[config.mk]
export PLATFORM = asap7
export DESIGN_NAME = watch_counter
export DESIGN_NICKNAME = d
export VERILOG_FILES = /design/src/rtl/watch_counter.sv
export SDC_FILE = /design/constraint.sdc
export NUM_CORES = 1
export LEC_CHECK = 0
export ABC_AREA = 1
export BUFFER_PORTS_ARGS = -buffer_cell BUFx2_ASAP7_75t_R
export CAP_MARGIN = 0
export CORE_MARGIN = 1
export CORE_UTILIZATION = 52
export CORNER = BC
export CTS_CLUSTER_DIAMETER = 50
export DETAILED_ROUTE_END_ITERATION = 8
export PLACE_DENSITY = 0.85
export SLEW_MARGIN = 30
export SYNTH_ARGS = -nofsm -noshare
export SYNTH_HDL_FRONTEND = slang
export SYNTH_SLANG_ARGS = --single-unit
[constraint.sdc]
# times in ps, capacitances in fF
create_clock -name clk -period 180 [get_ports clk]
set_input_delay 36 -clock clk [delete_from_list [all_inputs] [get_ports clk]]
set_output_delay 36 -clock clk [all_outputs]
set_load 0.5 [all_outputs]
[src/rtl/watch_counter.sv]
// Time-of-day / stopwatch counter: ticks -> csec/sec/min/hour with run/stop, clear and manual set.
// Latency: one clk, every event sampled on an edge is visible on the outputs right after that edge.
// No backpressure: every tick is consumed; optional alarm enabled by WATCH_COUNTER_ALARM_EN.
module watch_counter #(
   parameter int CSEC_MAX  = 100,
   parameter int SEC_MAX   = 60,
   parameter int MIN_MAX   = 60,
   parameter int HOUR_MAX  = 24,
   parameter int HOUR_INIT = 0
) (
   input  logic       clk,
   input  logic       rst,
   input  logic       i_tick,
   input  logic       i_run_stop,
   input  logic       i_clear,
   input  logic       i_inc_sec,
   input  logic       i_inc_min,
   input  logic       i_inc_hour,
`ifdef WATCH_COUNTER_ALARM_EN
   input  logic [5:0] i_alarm_min,
   input  logic [4:0] i_alarm_hour,
   input  logic       i_alarm_arm,
   output logic       o_alarm,
`endif
   output logic [6:0] o_csec,
   output logic [5:0] o_sec,
   output logic [5:0] o_min,
   output logic [4:0] o_hour,
   output logic       o_running,
   output logic       o_day_tick
);

   typedef enum logic {ST_STOP = 1'b0, ST_RUN = 1'b1} state_t;

   localparam logic [6:0] CSEC_LAST = 7'(CSEC_MAX - 1);
   localparam logic [5:0] SEC_LAST  = 6'(SEC_MAX - 1);
   localparam logic [5:0] MIN_LAST  = 6'(MIN_MAX - 1);
   localparam logic [4:0] HOUR_LAST = 5'(HOUR_MAX - 1);
   localparam logic [4:0] HOUR_RST  = 5'(HOUR_INIT);

   state_t     r_state, w_state_nxt;
   logic [6:0] r_csec, w_csec_nxt;
   logic [5:0] r_sec, w_sec_nxt;
   logic [5:0] r_min, w_min_nxt;
   logic [4:0] r_hour, w_hour_nxt;
   logic       r_day_tick, w_day_tick_nxt;
   logic       w_count;

   // A tick only counts when not cleared and the pre-toggle state is RUN.
   assign w_count = !i_clear && (r_state == ST_RUN) && i_tick;

   // Next-state: clear wins, run/stop toggles, counting cascade in RUN, per-field set in STOP.
   always_comb begin
      w_state_nxt    = r_state;
      w_csec_nxt     = r_csec;
      w_sec_nxt      = r_sec;
      w_min_nxt      = r_min;
      w_hour_nxt     = r_hour;
      w_day_tick_nxt = 1'b0;
      if (i_clear) begin
         w_state_nxt = ST_STOP;
         w_csec_nxt  = '0;
         w_sec_nxt   = '0;
         w_min_nxt   = '0;
         w_hour_nxt  = HOUR_RST;
      end else begin
         if (i_run_stop) begin
            w_state_nxt = (r_state == ST_RUN) ? ST_STOP : ST_RUN;
         end
         if (r_state == ST_RUN) begin
            if (i_tick) begin
               if (r_csec == CSEC_LAST) begin
                  w_csec_nxt = '0;
                  if (r_sec == SEC_LAST) begin
                     w_sec_nxt = '0;
                     if (r_min == MIN_LAST) begin
                        w_min_nxt = '0;
                        if (r_hour == HOUR_LAST) begin
                           w_hour_nxt     = '0;
                           w_day_tick_nxt = 1'b1;
                        end else begin
                           w_hour_nxt = r_hour + 5'd1;
                        end
                     end else begin
                        w_min_nxt = r_min + 6'd1;
                     end
                  end else begin
                     w_sec_nxt = r_sec + 6'd1;
                  end
               end else begin
                  w_csec_nxt = r_csec + 7'd1;
               end
            end
         end else begin
            // Manual set: each field wraps on its own, no carry, no day tick.
            if (i_inc_sec) begin
               w_sec_nxt = (r_sec == SEC_LAST) ? 6'd0 : r_sec + 6'd1;
            end
            if (i_inc_min) begin
               w_min_nxt = (r_min == MIN_LAST) ? 6'd0 : r_min + 6'd1;
            end
            if (i_inc_hour) begin
               w_hour_nxt = (r_hour == HOUR_LAST) ? 5'd0 : r_hour + 5'd1;
            end
         end
      end
   end

   // State and time registers with asynchronous active-low reset.
   always_ff @(posedge clk or negedge rst) begin
      if (!rst) begin
         r_state    <= ST_STOP;
         r_csec     <= '0;
         r_sec      <= '0;
         r_min      <= '0;
         r_hour     <= HOUR_RST;
         r_day_tick <= 1'b0;
      end else begin
         r_state    <= w_state_nxt;
         r_csec     <= w_csec_nxt;
         r_sec      <= w_sec_nxt;
         r_min      <= w_min_nxt;
         r_hour     <= w_hour_nxt;
         r_day_tick <= w_day_tick_nxt;
      end
   end

`ifdef WATCH_COUNTER_ALARM_EN
   logic r_alarm, w_alarm_nxt;

   // Alarm fires only when a counting edge lands exactly on hh:mm:00.00.
   always_comb begin
      w_alarm_nxt = i_alarm_arm && w_count
                    && (w_hour_nxt == i_alarm_hour) && (w_min_nxt == i_alarm_min)
                    && (w_sec_nxt == 6'd0) && (w_csec_nxt == 7'd0);
   end

   // Alarm pulse register.
   always_ff @(posedge clk or negedge rst) begin
      if (!rst) begin
         r_alarm <= 1'b0;
      end else begin
         r_alarm <= w_alarm_nxt;
      end
   end

   assign o_alarm = r_alarm;
`else
   logic w_count_unused;
   assign w_count_unused = w_count;
`endif

   assign o_csec     = r_csec;
   assign o_sec      = r_sec;
   assign o_min      = r_min;
   assign o_hour     = r_hour;
   assign o_running  = (r_state == ST_RUN);
   assign o_day_tick = r_day_tick;

endmodule

[asap7_excerpts/config.mk]
# Some lines of asap7/config.mk
# The design's config.mk overrides what is set with ?=.
export DONT_USE_CELLS          = *x1p*_ASAP7* *xp*_ASAP7*
export DONT_USE_CELLS          += SDF* ICG*
export IO_PLACER_H             ?= M4
export IO_PLACER_V             ?= M5
export PLACE_DENSITY ?= 0.60
export MIN_ROUTING_LAYER       ?= M2
export MIN_CLK_ROUTING_LAYER   ?= M4
export MAX_ROUTING_LAYER       ?= M7
[asap7_excerpts/tech.lef]
# Some lines of asap7/lef/asap7_tech_1x_201209.lef
LAYER M2
  TYPE ROUTING ;
  DIRECTION HORIZONTAL ;
  WIDTH 0.018 ;
  PITCH 0.045 0.036 ;
END M2
LAYER M3
  TYPE ROUTING ;
  DIRECTION VERTICAL ;
  PITCH 0.036 ;
  WIDTH 0.018 ;
END M3
LAYER M4
  TYPE ROUTING ;
  DIRECTION HORIZONTAL ;
  PITCH 0.048 ;
  WIDTH 0.024 ;
END M4
LAYER M5
  TYPE ROUTING ;
  DIRECTION VERTICAL ;
  PITCH 0.048 ;
  WIDTH 0.024 ;
END M5
LAYER M6
  TYPE ROUTING ;
  DIRECTION HORIZONTAL ;
  PITCH 0.064 ;
  WIDTH 0.032 ;
END M6
LAYER M7
  TYPE ROUTING ;
  DIRECTION VERTICAL ;
  PITCH 0.064 ;
  WIDTH 0.032 ;
  TYPE ROUTING ;
  DIRECTION VERTICAL ;
END M7
# Some lines of asap7/lef/asap7sc7p5t_28_R_1x_220121a.lef
SITE asap7sc7p5t
  CLASS CORE ;
  SIZE 0.054 BY 0.270 ;
END asap7sc7p5t
[asap7_excerpts/setRC.tcl]
# Some lines of asap7/setRC.tcl
# kohm/um and fF/um, for estimates until the routed wires are extracted.
set_layer_rc -layer M2 -resistance 4.62311E-02 -capacitance 1.84542E-01
set_layer_rc -layer M3 -resistance 3.63251E-02 -capacitance 1.53955E-01
set_layer_rc -layer M4 -resistance 2.03083E-02 -capacitance 1.89434E-01
set_layer_rc -layer M5 -resistance 1.93005E-02 -capacitance 1.71593E-01
set_layer_rc -layer M6 -resistance 1.18619E-02 -capacitance 1.76146E-01
set_layer_rc -layer M7 -resistance 1.25311E-02 -capacitance 1.47030E-01
set_wire_rc -signal -resistance 3.23151E-02 -capacitance 1.73323E-01
set_wire_rc -clock -resistance 5.13971E-02 -capacitance 1.44549E-01
[asap7_excerpts/cells.lib]
/* Parts of the Liberty data used for synthesis and timing (excerpt, values as in the source). It
   holds, for a selection of cell families, the type with the most instances after synthesis of run
   1. It also covers part of the worst setup path after layout of run 1. Some of that path's arcs
   have their delay table, with only the index points near the path's slews and loads. Further
   tables are examples, with their first few index points only. Units and nominal conditions, the
   same in each file, are given once. Other cells, attributes and tables are omitted. */
/* asap7/lib/NLDM/asap7sc7p5t_AO_RVT_FF_nldm_211120.lib.gz */
library (asap7sc7p5t_AO_RVT_FF_nldm_211120) {
  delay_model : table_lookup;
  capacitive_load_unit (1,ff);
  leakage_power_unit : "1pW";
  time_unit : "1ps";
  voltage_unit : "1V";
  nom_temperature : 0;
  nom_voltage : 0.77;
  operating_conditions (PVT_0P77V_0C) {
    process : 1;
    temperature : 0;
    voltage : 0.77;
  }
  lu_table_template (delay_template_7x7_x1) {
    variable_1 : input_net_transition;
    variable_2 : total_output_net_capacitance;
  }
  cell (AOI21x1_ASAP7_75t_R) {
    area : 0.11664;
    pin (Y) {
      direction : output;
      function : "(!A1 * !B) + (!A2 * !B)";
      timing () {
        related_pin : "A1";
        timing_sense : negative_unate;
        timing_type : combinational;
        cell_rise (delay_template_7x7_x1) {
          index_1 ("10, 20");
          index_2 ("1.44, 2.88, 5.76");
          values ( \
            "10.0689, 13.8955, 21.3279", \
            "11.8893, 16.1288, 23.6446" \
          );
        }
      }
    }
    pin (A1) {
      direction : input;
      capacitance : 1.23979;
    }
    pin (A2) {
      direction : input;
      capacitance : 1.08977;
    }
    pin (B) {
      direction : input;
      capacitance : 1.24162;
    }
  }
}
/* asap7/lib/NLDM/asap7sc7p5t_INVBUF_RVT_FF_nldm_220122.lib.gz */
library (asap7sc7p5t_INVBUF_RVT_FF_nldm_211120) {
  lu_table_template (delay_template_7x7_x1) {
    variable_1 : input_net_transition;
    variable_2 : total_output_net_capacitance;
  }
  cell (BUFx6f_ASAP7_75t_R) {
    area : 0.1458;
    pin (Y) {
      direction : output;
      function : "A";
      timing () {
        related_pin : "A";
        timing_sense : positive_unate;
        timing_type : combinational;
        cell_rise (delay_template_7x7_x1) {
          index_1 ("10, 20, 40");
          index_2 ("5.76, 11.52");
          values ( \
            "14.4453, 17.3573", \
            "17.0001, 19.9247", \
            "20.5212, 23.5191" \
          );
        }
      }
    }
    pin (A) {
      direction : input;
      capacitance : 1.33316;
    }
  }
  cell (INVx1_ASAP7_75t_R) {
    area : 0.04374;
    leakage_power () {
      value : 32.6162;
    }
    pin (Y) {
      direction : output;
      function : "!A";
    }
    pin (A) {
      direction : input;
      capacitance : 0.683716;
    }
  }
}
/* asap7/lib/NLDM/asap7sc7p5t_OA_RVT_FF_nldm_211120.lib.gz */
library (asap7sc7p5t_OA_RVT_FF_nldm_211120) {
  power_lut_template (power_template_7x7_x1) {
    variable_1 : input_transition_time;
    variable_2 : total_output_net_capacitance;
  }
  cell (OAI21x1_ASAP7_75t_R) {
    area : 0.11664;
    leakage_power () {
      value : 91.5746;
    }
    pin (Y) {
      direction : output;
      function : "(!A1 * !A2) + (!B)";
      internal_power () {
        related_pin : "B";
        when : "(!A1 * A2)";
        rise_power (power_template_7x7_x1) {
          index_1 ("5, 10, 20");
          index_2 ("0.72, 1.44, 2.88");
          values ( \
            "0.448331, 0.457, 0.469057", \
            "0.437945, 0.443176, 0.454229", \
            "0.438069, 0.442039, 0.446175" \
          );
        }
      }
    }
    pin (A1) {
      direction : input;
      capacitance : 1.23921;
    }
    pin (A2) {
      direction : input;
      capacitance : 1.07892;
    }
    pin (B) {
      direction : input;
      capacitance : 1.37889;
    }
  }
}
/* asap7/lib/NLDM/asap7sc7p5t_SIMPLE_RVT_FF_nldm_211120.lib.gz */
library (asap7sc7p5t_SIMPLE_RVT_FF_nldm_250407) {
  lu_table_template (delay_template_7x7) {
    variable_1 : input_net_transition;
    variable_2 : total_output_net_capacitance;
  }
  cell (NAND2x1_ASAP7_75t_R) {
    area : 0.08748;
    cell_leakage_power : 73.0228;
    leakage_power () {
      value : 73.0228;
    }
    pin (Y) {
      direction : output;
      function : "(!A) + (!B)";
    }
    pin (A) {
      direction : input;
      capacitance : 1.07898;
    }
    pin (B) {
      direction : input;
      capacitance : 1.08055;
    }
  }
  cell (NOR2x1_ASAP7_75t_R) {
    area : 0.08748;
    cell_leakage_power : 45.8729;
    leakage_power () {
      value : 45.8729;
    }
    pin (Y) {
      direction : output;
      function : "(!A * !B)";
      timing () {
        related_pin : "B";
        timing_sense : negative_unate;
        timing_type : combinational;
        cell_rise (delay_template_7x7) {
          index_1 ("5, 10, 20");
          index_2 ("0.72, 1.44");
          values ( \
            "5.97304, 7.93538", \
            "7.35075, 9.4301", \
            "9.11875, 11.9025" \
          );
        }
      }
    }
    pin (A) {
      direction : input;
      capacitance : 1.08944;
    }
    pin (B) {
      direction : input;
      capacitance : 1.10419;
    }
  }
}
/* asap7/lib/NLDM/asap7sc7p5t_SEQ_RVT_FF_nldm_220123.lib */
library (asap7sc7p5t_SEQ_RVT_FF_nldm_220123) {
  lu_table_template (delay_template_7x7) {
    variable_1 : input_net_transition;
    variable_2 : total_output_net_capacitance;
  }
  power_lut_template (passive_power_template_7x1) {
    variable_1 : input_transition_time;
  }
  cell (DFFASRHQNx1_ASAP7_75t_R) {
    area : 0.37908;
    leakage_power () {
      value : 190.671;
    }
    pin (QN) {
      direction : output;
      function : "IQN";
      timing () {
        related_pin : "CLK";
        timing_sense : non_unate;
        timing_type : rising_edge;
        cell_fall (delay_template_7x7) {
          index_1 ("20, 40");
          index_2 ("1.44, 2.88");
          values ( \
            "44.7739, 51.0991", \
            "48.9207, 55.2367" \
          );
        }
      }
    }
    pin (CLK) {
      direction : input;
      capacitance : 0.503152;
      internal_power () {
        when : "(!D * !RESETN * !SETN * !QN)";
        rise_power (passive_power_template_7x1) {
          index_1 ("5, 10");
          values ( \
            "0.3345, 0.32966" \
          );
        }
      }
    }
    pin (D) {
      direction : input;
      capacitance : 0.623429;
    }
    pin (RESETN) {
      direction : input;
      capacitance : 0.802909;
    }
    pin (SETN) {
      direction : input;
      capacitance : 1.16446;
    }
    ff (IQN,IQNN) {
      clear : "!SETN";
      clocked_on : "CLK";
      next_state : "!D";
      preset : "!RESETN";
    }
  }
}
* Use of the excerpt's cells after synthesis of run 1
Instances and area:
- INVx1 | count 35, area 1.531 µm²
- NOR2x1 | count 32, area 2.799 µm²
- DFFASRHQNx1 | count 26, area 9.856 µm²
- OAI21x1 | count 26, area 3.033 µm²
- NAND2x1 | count 25, area 2.187 µm²
- AOI21x1 | count 11, area 1.283 µm²
- other types (20) | count 59, area 6.926 µm²
- total | count 214, area 27.615 µm²

* Slew, load and delay along the final worst setup path of run 1
With extracted wires. A load is pins plus wire; the timer also models wire resistance, so a delay can differ from the table's value at that load.
Start of the path: path type register to register, clock arrival at the launching flip-flop 37.9 ps
Arc by arc:
- DFFASRHQNx1 | arc CLK to QN, edge in and out rise to fall, input wire delay 0.0 ps, slew at the input 32.8 ps, output load 1.98 fF, arc delay 49.7 ps
- NAND2x1 | arc A to Y, edge in and out fall to rise, input wire delay 0.2 ps, slew at the input 22.6 ps, output load 2.11 fF, arc delay 17.2 ps
- INVx2 | arc A to Y, edge in and out rise to fall, input wire delay 0.2 ps, slew at the input 20.4 ps, output load 2.27 fF, arc delay 8.6 ps
- NAND2x2 | arc B to Y, edge in and out fall to rise, input wire delay 0.2 ps, slew at the input 10.8 ps, output load 2.49 fF, arc delay 9.6 ps
- NOR2x2 | arc B to Y, edge in and out rise to fall, input wire delay 0.3 ps, slew at the input 15.6 ps, output load 3.25 fF, arc delay 10.9 ps
- AOI21x1 | arc A1 to Y, edge in and out fall to rise, input wire delay 0.2 ps, slew at the input 14.4 ps, output load 5.40 fF, arc delay 21.1 ps
- BUFx6f | arc A to Y, edge in and out rise to rise, input wire delay 0.4 ps, slew at the input 38.0 ps, output load 11.28 fF, arc delay 22.7 ps
- NOR3x1 | arc B to Y, edge in and out rise to fall, input wire delay 0.9 ps, slew at the input 16.1 ps, output load 1.22 fF, arc delay 12.8 ps
- NOR2x1 | arc B to Y, edge in and out fall to rise, input wire delay 0.1 ps, slew at the input 17.4 ps, output load 0.73 fF, arc delay 8.7 ps
At the end point: data arrival time 201.7 ps, data required time 205.1 ps, path slack 3.4 ps

==> impl_metrics.csv, run 1 <==
group,metric,value,unit
logic_synthesis,ys_seq_area_share,35.69,%
pwr,power_density,15920,mW/mm2
global_route,gr-total-overflow,0,
clocking,cts.clk_slew.worst_paths,33,ps
logic_synthesis,syn_area,27.62,um2
floorplan,dieArea,86.25,um2
hold_path,hold_class,"in2async",
sta,skew,3.198,ps
routing,via_per_inst,5.971,
clocking,numCtsBuffers,3,
sta,hold_violations,0,
setup_path,cp_top_family,"simple AND/OR/NAND/NOR gates",
placement,place_ws,2.875,ps
setup_path,crit_required,205,ps
setup_path,slowest_delay,50,ps
routing,dr_wl_m3,260,um
global_route,grt_max_degree,27,
floorplan,initial_core_util,54.36,%
setup_path,reg2reg_from,"o_csec[4]",
pwr,p_total,562.0,uW
logic_synthesis,yosys_most_used_dff,"DFFASRHQNx1",
status,status,"complete, no violations",
final_layout,regArea,9.856,um2
setup_path,cp-startpoint,"o_csec[4]",
logic_synthesis,syn_area_per_cell,0.1290,um2
clocking,cts_max_level,1,
routing,firstDrtPassIters,2,
routing,drt-wirelength-per-cell,1.477,um
placement,postPlaceCellArea,33.71,um2
logic_synthesis,ys_types,26,
sta,fmax,5663,MHz
global_route,first_global_vias,2026,
setup_path,critPathKind,"reg2reg",
final_layout,multi_input_area,16.48,um2
logic_synthesis,ys_warn_count,1,
clocking,clock_sinks,26,
logic_synthesis,ys_ff_latch,26,
floorplan,dieHeight,9.287,um
clocking,cts-root-buf,"BUFx2",
clocking,postCtsHoldBufs,0,
routing,dr_wl_m4,48,um
final_layout,syn_to_final_growth,27.82,%
sta,layout_setup_ws,3.416,ps
routing,ant_nets,0,
routing,route.detailed.drc,0,
routing,vias,2066,
setup_path,worst_setup_path_end_kind,"flop",
logic_synthesis,synthArstFlopShare,100.0,%
setup_path,path_buf_inv,2,
sta,finalMaxSlewViolations,0,
routing,routed_wl,511,um
sta,worst_pin_slew,96.46,ps
sta,rsz0062_at_grt,"yes",
run,maxCapViolations,0,
sta,relSlewSlack,69.86,%
routing,drt-initial-drc-count,17,
clocking,cts_tree,"done",
setup_path,start_kind,"flop",
sta,period_share,98.10,%
sta,fin_crit,176.6,ps
final_layout,n_fill_cell,280,
final_layout,diodes,0,
clocking,cts_max_path_buffers,2,
final_layout,final_nets,303,
final_layout,final_area,35.30,um2
floorplan,die_w,9.287,um
floorplan,num_io_pins,34,
global_route,grt.total_usage,7.553,%
setup_path,slowest_stage,"DFFASRHQNx1",
pwr,leakage,0.01867,uW
final_layout,final_layout_size_suffix_gt1_share,30.27,%
logic_synthesis,synthCells,214,
setup_path,rrSetupSlack,3,ps
setup_path,path_max_fanout,5,
sta,finalSetupViolations,0,
setup_path,critical_path_arrival,202,ps
setup_path,path_cells,"NAND2x1, INVx2, NAND2x2, NOR2x2, AOI21x1, BUFx6f, NOR3x1, NOR2x1",
placement,portBuffers,33,
clocking,insertion_delay,38,ps
pwr,vdd_ir_drop_max,4539,uV
sta,hold-worst-slack,0.6248,ps
floorplan,rows,26,
floorplan,core-area,50.80,um2
global_route,grt_pass1_wl,862,um
placement,place_hpwl,406.3,um
routing,m2_length,190,um
placement,gp_congestion,0.5135,
## placed cells by master (no fill, tap or decap), types with 4 or more instances in the layout
| master | netlist | layout |
|---|---|---|
| XOR2x2 | 6 | 6 |
| NOR2x1 | 32 | 32 |
| DFFASRHQNx1 | 26 | 26 |
| OR2x2 | 4 | 4 |
| AND2x2 | 8 | 8 |
| INVx1 | 35 | 35 |
| TIEHIx1 | 1 | 26 |
| AOI21x1 | 11 | 11 |
| OAI21x1 | 26 | 26 |
| NOR3x1 | 7 | 4 |
| NOR2x2 | 3 | 4 |
| AO21x1 | 7 | 7 |
| NAND2x1 | 25 | 24 |
| BUFx2 | 0 | 36 |
| BUFx3 | 1 | 18 |
| NAND3x1 | 5 | 4 |
## state kept, by name (all words and copies together) (netlist names)
name	flops
o_csec	7
o_min	6
o_sec	6
o_hour	5
o_day_tick	1
o_running	1
## per-stage QoR
stage	std cells	utilization, %	TNS [ps]
after CTS	341	67.25	-1.305
after detailed placement	337	66.36	0
after global routing	346	69.49	-13.26
after global placement	337	66.36	0
final	346	69.49	0
after floorplan	239	-	-81.91
## kinds of logic (layout without fill, tap and decap cells)
logic type | after synthesis | count (layout) | share of synthesized area (%)
AOI/OAI and AO/OA | 49 | 49 | 20.22
and+or+nand+nor | 92 | 93 | 33.32
DFF | 26 | 26 | 35.69
buffers and inverters | 40 | 94 | 7.128
xor gates and xnor gates | 6 | 6 | 3.485
other | 1 | 26 | 0.1584
## routing by layer
| layer | up-vias | track usage, % | part of all wire, % |
|---|---|---|---|
| M2 | 1129 | 17.54 | 37 |
| M1 | 808 | - | - |
| M7 | - | 0 | 0 |
| M3 | 110 | 15.20 | 51 |
| M6 | 0 | 0 | 0 |
| M5 | 0 | 1.824 | 2.5 |
| M4 | 19 | 2.077 | 9.4 |
## power by group
part           switching (uW)  total [uW]  internal, uW
clock                    68.6         117          48.0
combinational             141         243           101
sequential               27.5         203           175
## what timing repair did
item | CTS | global route
setup buffers | 0 | 4
pin swaps | 1 | 6
gates resized for setup | 1 | 6
gates cloned | 0 | 1
endpoints found under the setup margin | 5 | 17
## synthesized netlist by cell type, types with 2 or more instances
master,n,share of area (%)
XOR2x2,6,3.5
OR2x2,4,1.3
AO21x1,7,2.2
AND2x2,8,2.5
BUFx4f,2,0.84
INVx1,35,5.5
OAI21x1,26,11
NAND3x1,5,2.9
NOR2x1,32,10
NOR2x2,3,1.6
OA21x2,2,0.74
AND4x1,2,0.74
NAND2x1,25,7.9
NOR3x1,7,4.1
AOI21x1,11,4.6
AND3x1,3,0.95
INVx2,2,0.42
DFFASRHQNx1,26,36
## worst register-to-register path, stage delays in order, from the launching register on
cell         delay [ps]
DFFASRHQNx1          50
NAND2x1              17
INVx2                 9
NAND2x2              10
NOR2x2               11
AOI21x1              21
BUFx6f               23
NOR3x1               14
NOR2x1                9
## path summary, 6_finish.rpt
check                                  to  depth (start not counted)
worst max register to register  o_hour[1]                          8
max in group asynchronous       o_csec[2]                          1
worst min-delay path            o_csec[5]                          1
min in group clk                o_running                          2
worst min register to register   o_sec[5]                          3
worst max-delay path            o_hour[1]                          8
## final cells by class
cell class	instances	share of cell area [%]
multi-input combinational	148	46.67
sequential	26	27.92
timing repair buffer	53	12.10
inverter	37	4.667
tap	52	4.296
tie	26	3.222
clock buffer	4	1.115
Power figures use the tool's default switching activity.
==> run 2, diff against run 1 <==
- CELL_PAD_IN_SITES_DETAIL_PLACEMENT: default -> 1
- CELL_PAD_IN_SITES_GLOBAL_PLACEMENT: default -> 1
- CORE_UTILIZATION: 52 -> 41
==> run 2 against run 1 <==
Maximum frequency down 0.71%. Register-to-register slack is essentially flat. Total power shrank 5.9%. Wire length up 15%. Via count fell by 0.34%. Clock skew is 0.77 ps higher.
==> impl_metrics.csv, run 2 (synthesis results as in run 1) <==
group,metric,value,unit
final_layout,largest_register_ffs,7,
final_layout,final_layout_size_suffix_gt1_share,29.35,%
sta,relSlewSlack,72.19,%
final_layout,final_common_cell,"BUFx2",
global_route,grt.total_usage,7.499,%
floorplan,dieHeight,10.21,um
floorplan,dieArea,104.2,um2
sta,finalSetupViolations,0,
setup_path,slowest_stage,"DFFASRHQNx1",
floorplan,core-area,66.05,um2
final_layout,final_cells,353,
sta,rsz0062_at_grt,"yes",
clocking,clock_sinks,26,
global_route,grt_max_degree,27,
global_route,gr-total-overflow,0,
hold_path,hold_class,"in2async",
sta,hold_violations,0,
pwr,power_density,15120,mW/mm2
pwr,vdd_ir_drop_max,3646,uV
clocking,cts_max_level,1,
global_route,first_global_vias,2143,
final_layout,diodes,0,
floorplan,num_io_pins,34,
setup_path,slowest_delay,50,ps
clocking,cts.clk_slew.worst_paths,34,ps
clocking,postCtsHoldBufs,0,
routing,drt-wirelength-per-cell,1.671,um
sta,hold-worst-slack,4.278,ps
final_layout,final_nets,303,
floorplan,die_w,10.21,um
global_route,grt_pass1_wl,966,um
routing,route.detailed.drc,0,
routing,routed_wl,590,um
floorplan,initial_core_util,41.81,%
routing,drt-initial-drc-count,23,
final_layout,syn_to_final_growth,26.66,%
clocking,cts_tree,"done",
run,maxCapViolations,0,
status,status,"complete, no violations",
sta,fin_crit,177.8,ps
sta,setup_tns,0,ps
floorplan,rows,30,
placement,gp_congestion,0.5732,
setup_path,start_kind,"flop",
placement,place_hpwl,473.5,um
setup_path,path_max_fanout,10,
setup_path,path_cells,"NAND2x1, INVx2, NAND2x2, NOR2x2, AOI21x1, NOR2x2, NAND2x1, OAI21x1",
clocking,numCtsBuffers,3,
clocking,cts_max_path_buffers,2,
final_layout,final_area,34.98,um2
routing,firstDrtPassIters,3,
placement,postPlaceCellArea,34.00,um2
placement,portBuffers,33,
setup_path,crit_required,218,ps
sta,period_share,98.80,%
final_layout,n_fill_cell,507,
final_layout,fin_util,52.96,%
placement,dp_cells,345,
sta,finalMaxSlewViolations,0,
final_layout,final_cell_mix,"BUFx2 (36), INVx1 (35), NOR2x1 (32)",
clocking,insertion_delay,38,ps
routing,ant_nets,0,
clocking,cts-root-buf,"BUFx2",
pwr,leakage,0.01822,uW
setup_path,critical_path_arrival,216,ps
setup_path,critPathKind,"reg2reg",
sta,fmax,5623,MHz
setup_path,worst_setup_path_end_kind,"flop",
routing,vias,2059,
sta,worst_pin_slew,88.99,ps
routing,via_per_inst,5.833,
sta,skew,3.968,ps
## run 2: worst max-delay path: cells and delay by family (launching register included)
kind,cells,cell delay [ps]
flip-flops,1,50
AND/OR/NAND/NOR,5,85
AO/OA/AOI/OAI,2,31
buffers and inverters,1,9
## run 2: area by class of cell
| cell class | count | area, um2 | area share (%) |
|---|---|---|---|
| Tie cell | 26 | 1.137 | 3.251 |
| Inverter | 37 | 1.648 | 4.710 |
| Multi-Input combinational cell | 147 | 16.07 | 45.94 |
| Sequential cell | 26 | 9.856 | 28.18 |
| Clock buffer | 3 | 0.2187 | 0.6253 |
| Tap cell | 60 | 1.750 | 5.002 |
| Timing Repair Buffer | 54 | 4.301 | 12.30 |
## run 2: power by group
part / internal [uW] / switching [uW]
clock network: 23.0 / 67.1
logic: 97.5 / 138
registers: 175 / 28.0
## run 2: what timing repair did
item	CTS	global route
hold endpoints to repair	0	0
setup buffers	1	4
endpoints found under the setup margin	16	17
pin swaps	0	4
cloned	0	0
resized for setup	0	3
## run 2: metrics by stage
stage               power, uW  worst slack [ps]
finish                  528.8             2.157
detailed placement      439.3           -0.9997
CTS                     527.8            0.7509
floorplan               375.3            -7.629
global route            550.9            -2.279
global placement        434.8             4.128
## run 2: path summary, 6_finish.rpt
kind	endpoint	cells past startpoint	startpoint	slack [ps]
max	o_sec[3]	8	o_csec[4]	2
min in group clk	o_running	2	i_run_stop	11
min reg2reg	o_sec[2]	1	o_sec[2]	51
min	o_sec[3]	1	rst	4
max reg2reg	o_sec[3]	8	o_csec[4]	2
max in group asynchronous	o_min[5]	1	rst	152
## run 2: routing by layer
layer	part of all wire [%]	GRT usage (%)	wire [um]
M2	38	16.08	223
M3	51	15.99	300
M4	7.6	2.003	45
M5	3.4	2.294	20
M6	0	0	0
M7	0	0	0
==> run 3, diff against run 2 <==
- BUFFER_PORTS_ARGS: -buffer_cell BUFx2_ASAP7_75t_R -> default
- CORE_UTILIZATION: 41 -> 45
- DONT_BUFFER_PORTS: default -> 1
- PLACE_DENSITY: 0.85 -> 0.83
==> run 3 against run 2 <==
Worst setup slack lost 3.2 ps. Non-clock buffer count down 26. Count of clock-buffer cells in the layout is the same. The run now ends with setup timing unresolved. Highest routed layer unchanged.
==> impl_metrics.csv, run 3 (synthesis results as in run 1) <==
group,metric,value,unit
hold_path,hold_path.startpoint,"i_tick",
placement,place_hpwl,437.7,um
setup_path,worst_setup_path_end_kind,"flop",
sta,finalMaxSlewViolations,0,
routing,firstDrtPassIters,4,
status,violations,"setup timing",
routing,ant_nets,0,
placement,gp_congestion,0.5333,
floorplan,die_w,9.833,um
global_route,grt.total_usage,7.225,%
placement,place_ws,2.167,ps
pwr,vdd_ir_drop_max,3705,uV
floorplan,core-area,58.79,um2
setup_path,slowest_stage,"DFFASRHQNx1",
final_layout,diodes,0,
global_route,grt_max_degree,27,
global_route,first_global_vias,1827,
run,maxCapViolations,0,
setup_path,path_cells,"NAND2x1, INVx2, NAND2x2, NOR2x2, AOI21x1, BUFx6f, NOR3x1, NOR2x1",
routing,routed_wl,554,um
pwr,power_density,15440,mW/mm2
sta,period_share,100.6,%
clocking,cts_max_path_buffers,2,
final_layout,final_cell_mix,"INVx1 (35), NOR2x1 (32), OAI21x1 (26), DFFASRHQNx1 (26), TIEHIx1 (26)",
floorplan,dieHeight,9.833,um
sta,relSlewSlack,73.10,%
sta,fin_crit,181.0,ps
sta,skew,4.454,ps
pwr,netSwitchingFraction,45.06,%
routing,vias,1908,
setup_path,slowest_delay,50,ps
pwr,leakage,0.01716,uW
clocking,clock_sinks,26,
global_route,grt_pass1_wl,901,um
final_layout,largest_register_ffs,7,
pwr,clkPwrFrac,19.0,%
hold_path,hold_class,"in2reg",
clocking,cts_tree,"done",
clocking,cts_max_level,1,
status,status,"finished, violations left",
clocking,cts-root-buf,"BUFx2",
pwr,p_sw,232.8,uW
sta,layout_setup_ws,-1.038,ps
final_layout,n_fill_cell,443,
setup_path,start_kind,"flop",
floorplan,dieArea,96.69,um2
sta,hold-worst-slack,3.482,ps
setup_path,critical_path_arrival,206,ps
final_layout,syn_to_final_growth,21.12,%
routing,drt-initial-drc-count,8,
sta,fmax,5524,MHz
floorplan,num_io_pins,34,
sta,worst_pin_slew,86.09,ps
setup_path,crit_required,205,ps
setup_path,cp-startpoint,"o_csec[3]",
global_route,gr-total-overflow,0,
pwr,seq_power_share,39.3,%
routing,via_per_inst,5.889,
routing,m2_length,205,um
pwr,p_int,283.7,uW
pwr,combinationalPowerShare,41.7,%
sta,finalSetupViolations,1,
routing,drt-wirelength-per-cell,1.710,um
setup_path,critPathKind,"reg2reg",
final_layout,final_nets,277,
floorplan,rows,28,
setup_path,reg2reg_from,"o_csec[3]",
routing,dr_wl_m4,47,um
clocking,cts.clk_slew.worst_paths,36,ps
sta,hold_violations,0,
routing,route.detailed.drc,0,
clocking,insertion_delay,39,ps
placement,portBuffers,0,
floorplan,initial_core_util,46.97,%
final_layout,final_common_cell,"INVx1",
final_layout,fin_util,56.89,%
sta,rsz0062_at_grt,"yes",
setup_path,path_max_fanout,5,
final_layout,final_layout_size_suffix_gt1_share,23.88,%
clocking,numCtsBuffers,3,
routing,dr_wl_m3,279,um
-- run 3: cell type report --
class                           instances  area [um2]  area share (%)
Multi-Input combinational cell        147       16.46           49.22
Sequential cell                        26       9.856           29.47
Clock buffer                            3      0.2187          0.6539
Tap cell                               56       1.633           4.882
Timing Repair Buffer                   28       2.420           7.236
Inverter                               37       1.648           4.926
Clock inverter                          1     0.07290          0.2180
Tie cell                               26       1.137           3.400
-- run 3: power groups by stage --
| stage | Clock, uW | Sequential (uW) | Combinational, uW |
|---|---|---|---|
| after global routing | 107 | 205 | 227 |
| after global placement | 0 | 207 | 192 |
| after CTS | 101 | 203 | 203 |
| after detailed placement | 0 | 208 | 194 |
| after floorplan | 0 | 210 | 166 |
| final | 98.3 | 203 | 215 |
-- run 3: per-layer routing --
layer	part of all wire, %	GRT usage [%]	vias up
M1	-	-	753
M2	37	15.84	1051
M3	50	14.57	78
M4	8.5	2.705	26
M5	3.8	2.125	0
M6	0	0	0
M7	0	0	-
-- run 3: through the flow --
step           instance area (um2)  std cells  setup TNS, ps  total power, uW
3_5_place_dp                 31.39        307              0            401.5
3_3_place_gp                 31.39        307              0            399.1
6_report                     33.45        324         -1.038            516.5
4_1_cts                      32.25        317        -0.8454            506.7
2_1_floorplan                28.77        239         -81.91            375.3
5_1_grt                      33.45        324         -66.25            538.8
-- run 3: worst max-delay path: cells and delay by family (launching register included) --
kind | cells | cell delay (ps)
AOI/OAI and AO/OA | 1 | 22
buffers and inverters | 2 | 32
and+or+nand+nor | 5 | 60
DFF | 1 | 50
-- run 3: what timing repair did --
action / CTS / global route
cloned: 0 / 0
hold buffers: 6 / 0
endpoints found under the hold margin: 29 / 0
setup buffers: 0 / 7
setup endpoints to repair: 6 / 17
gates resized for setup: 1 / 5
pin swaps: 0 / 1
-- run 3: worst paths after layout --
check | to | slack (ps) | depth (start not counted)
worst min-delay path | o_csec[0] | 3 | 2
worst max-delay path | o_hour[4] | -1 | 8
worst min register to register | o_sec[2] | 51 | 1
worst max register to register | o_hour[4] | -1 | 8
max in group asynchronous | o_min[3] | 154 | 1
min in group asynchronous | o_csec[0] | 5 | 1
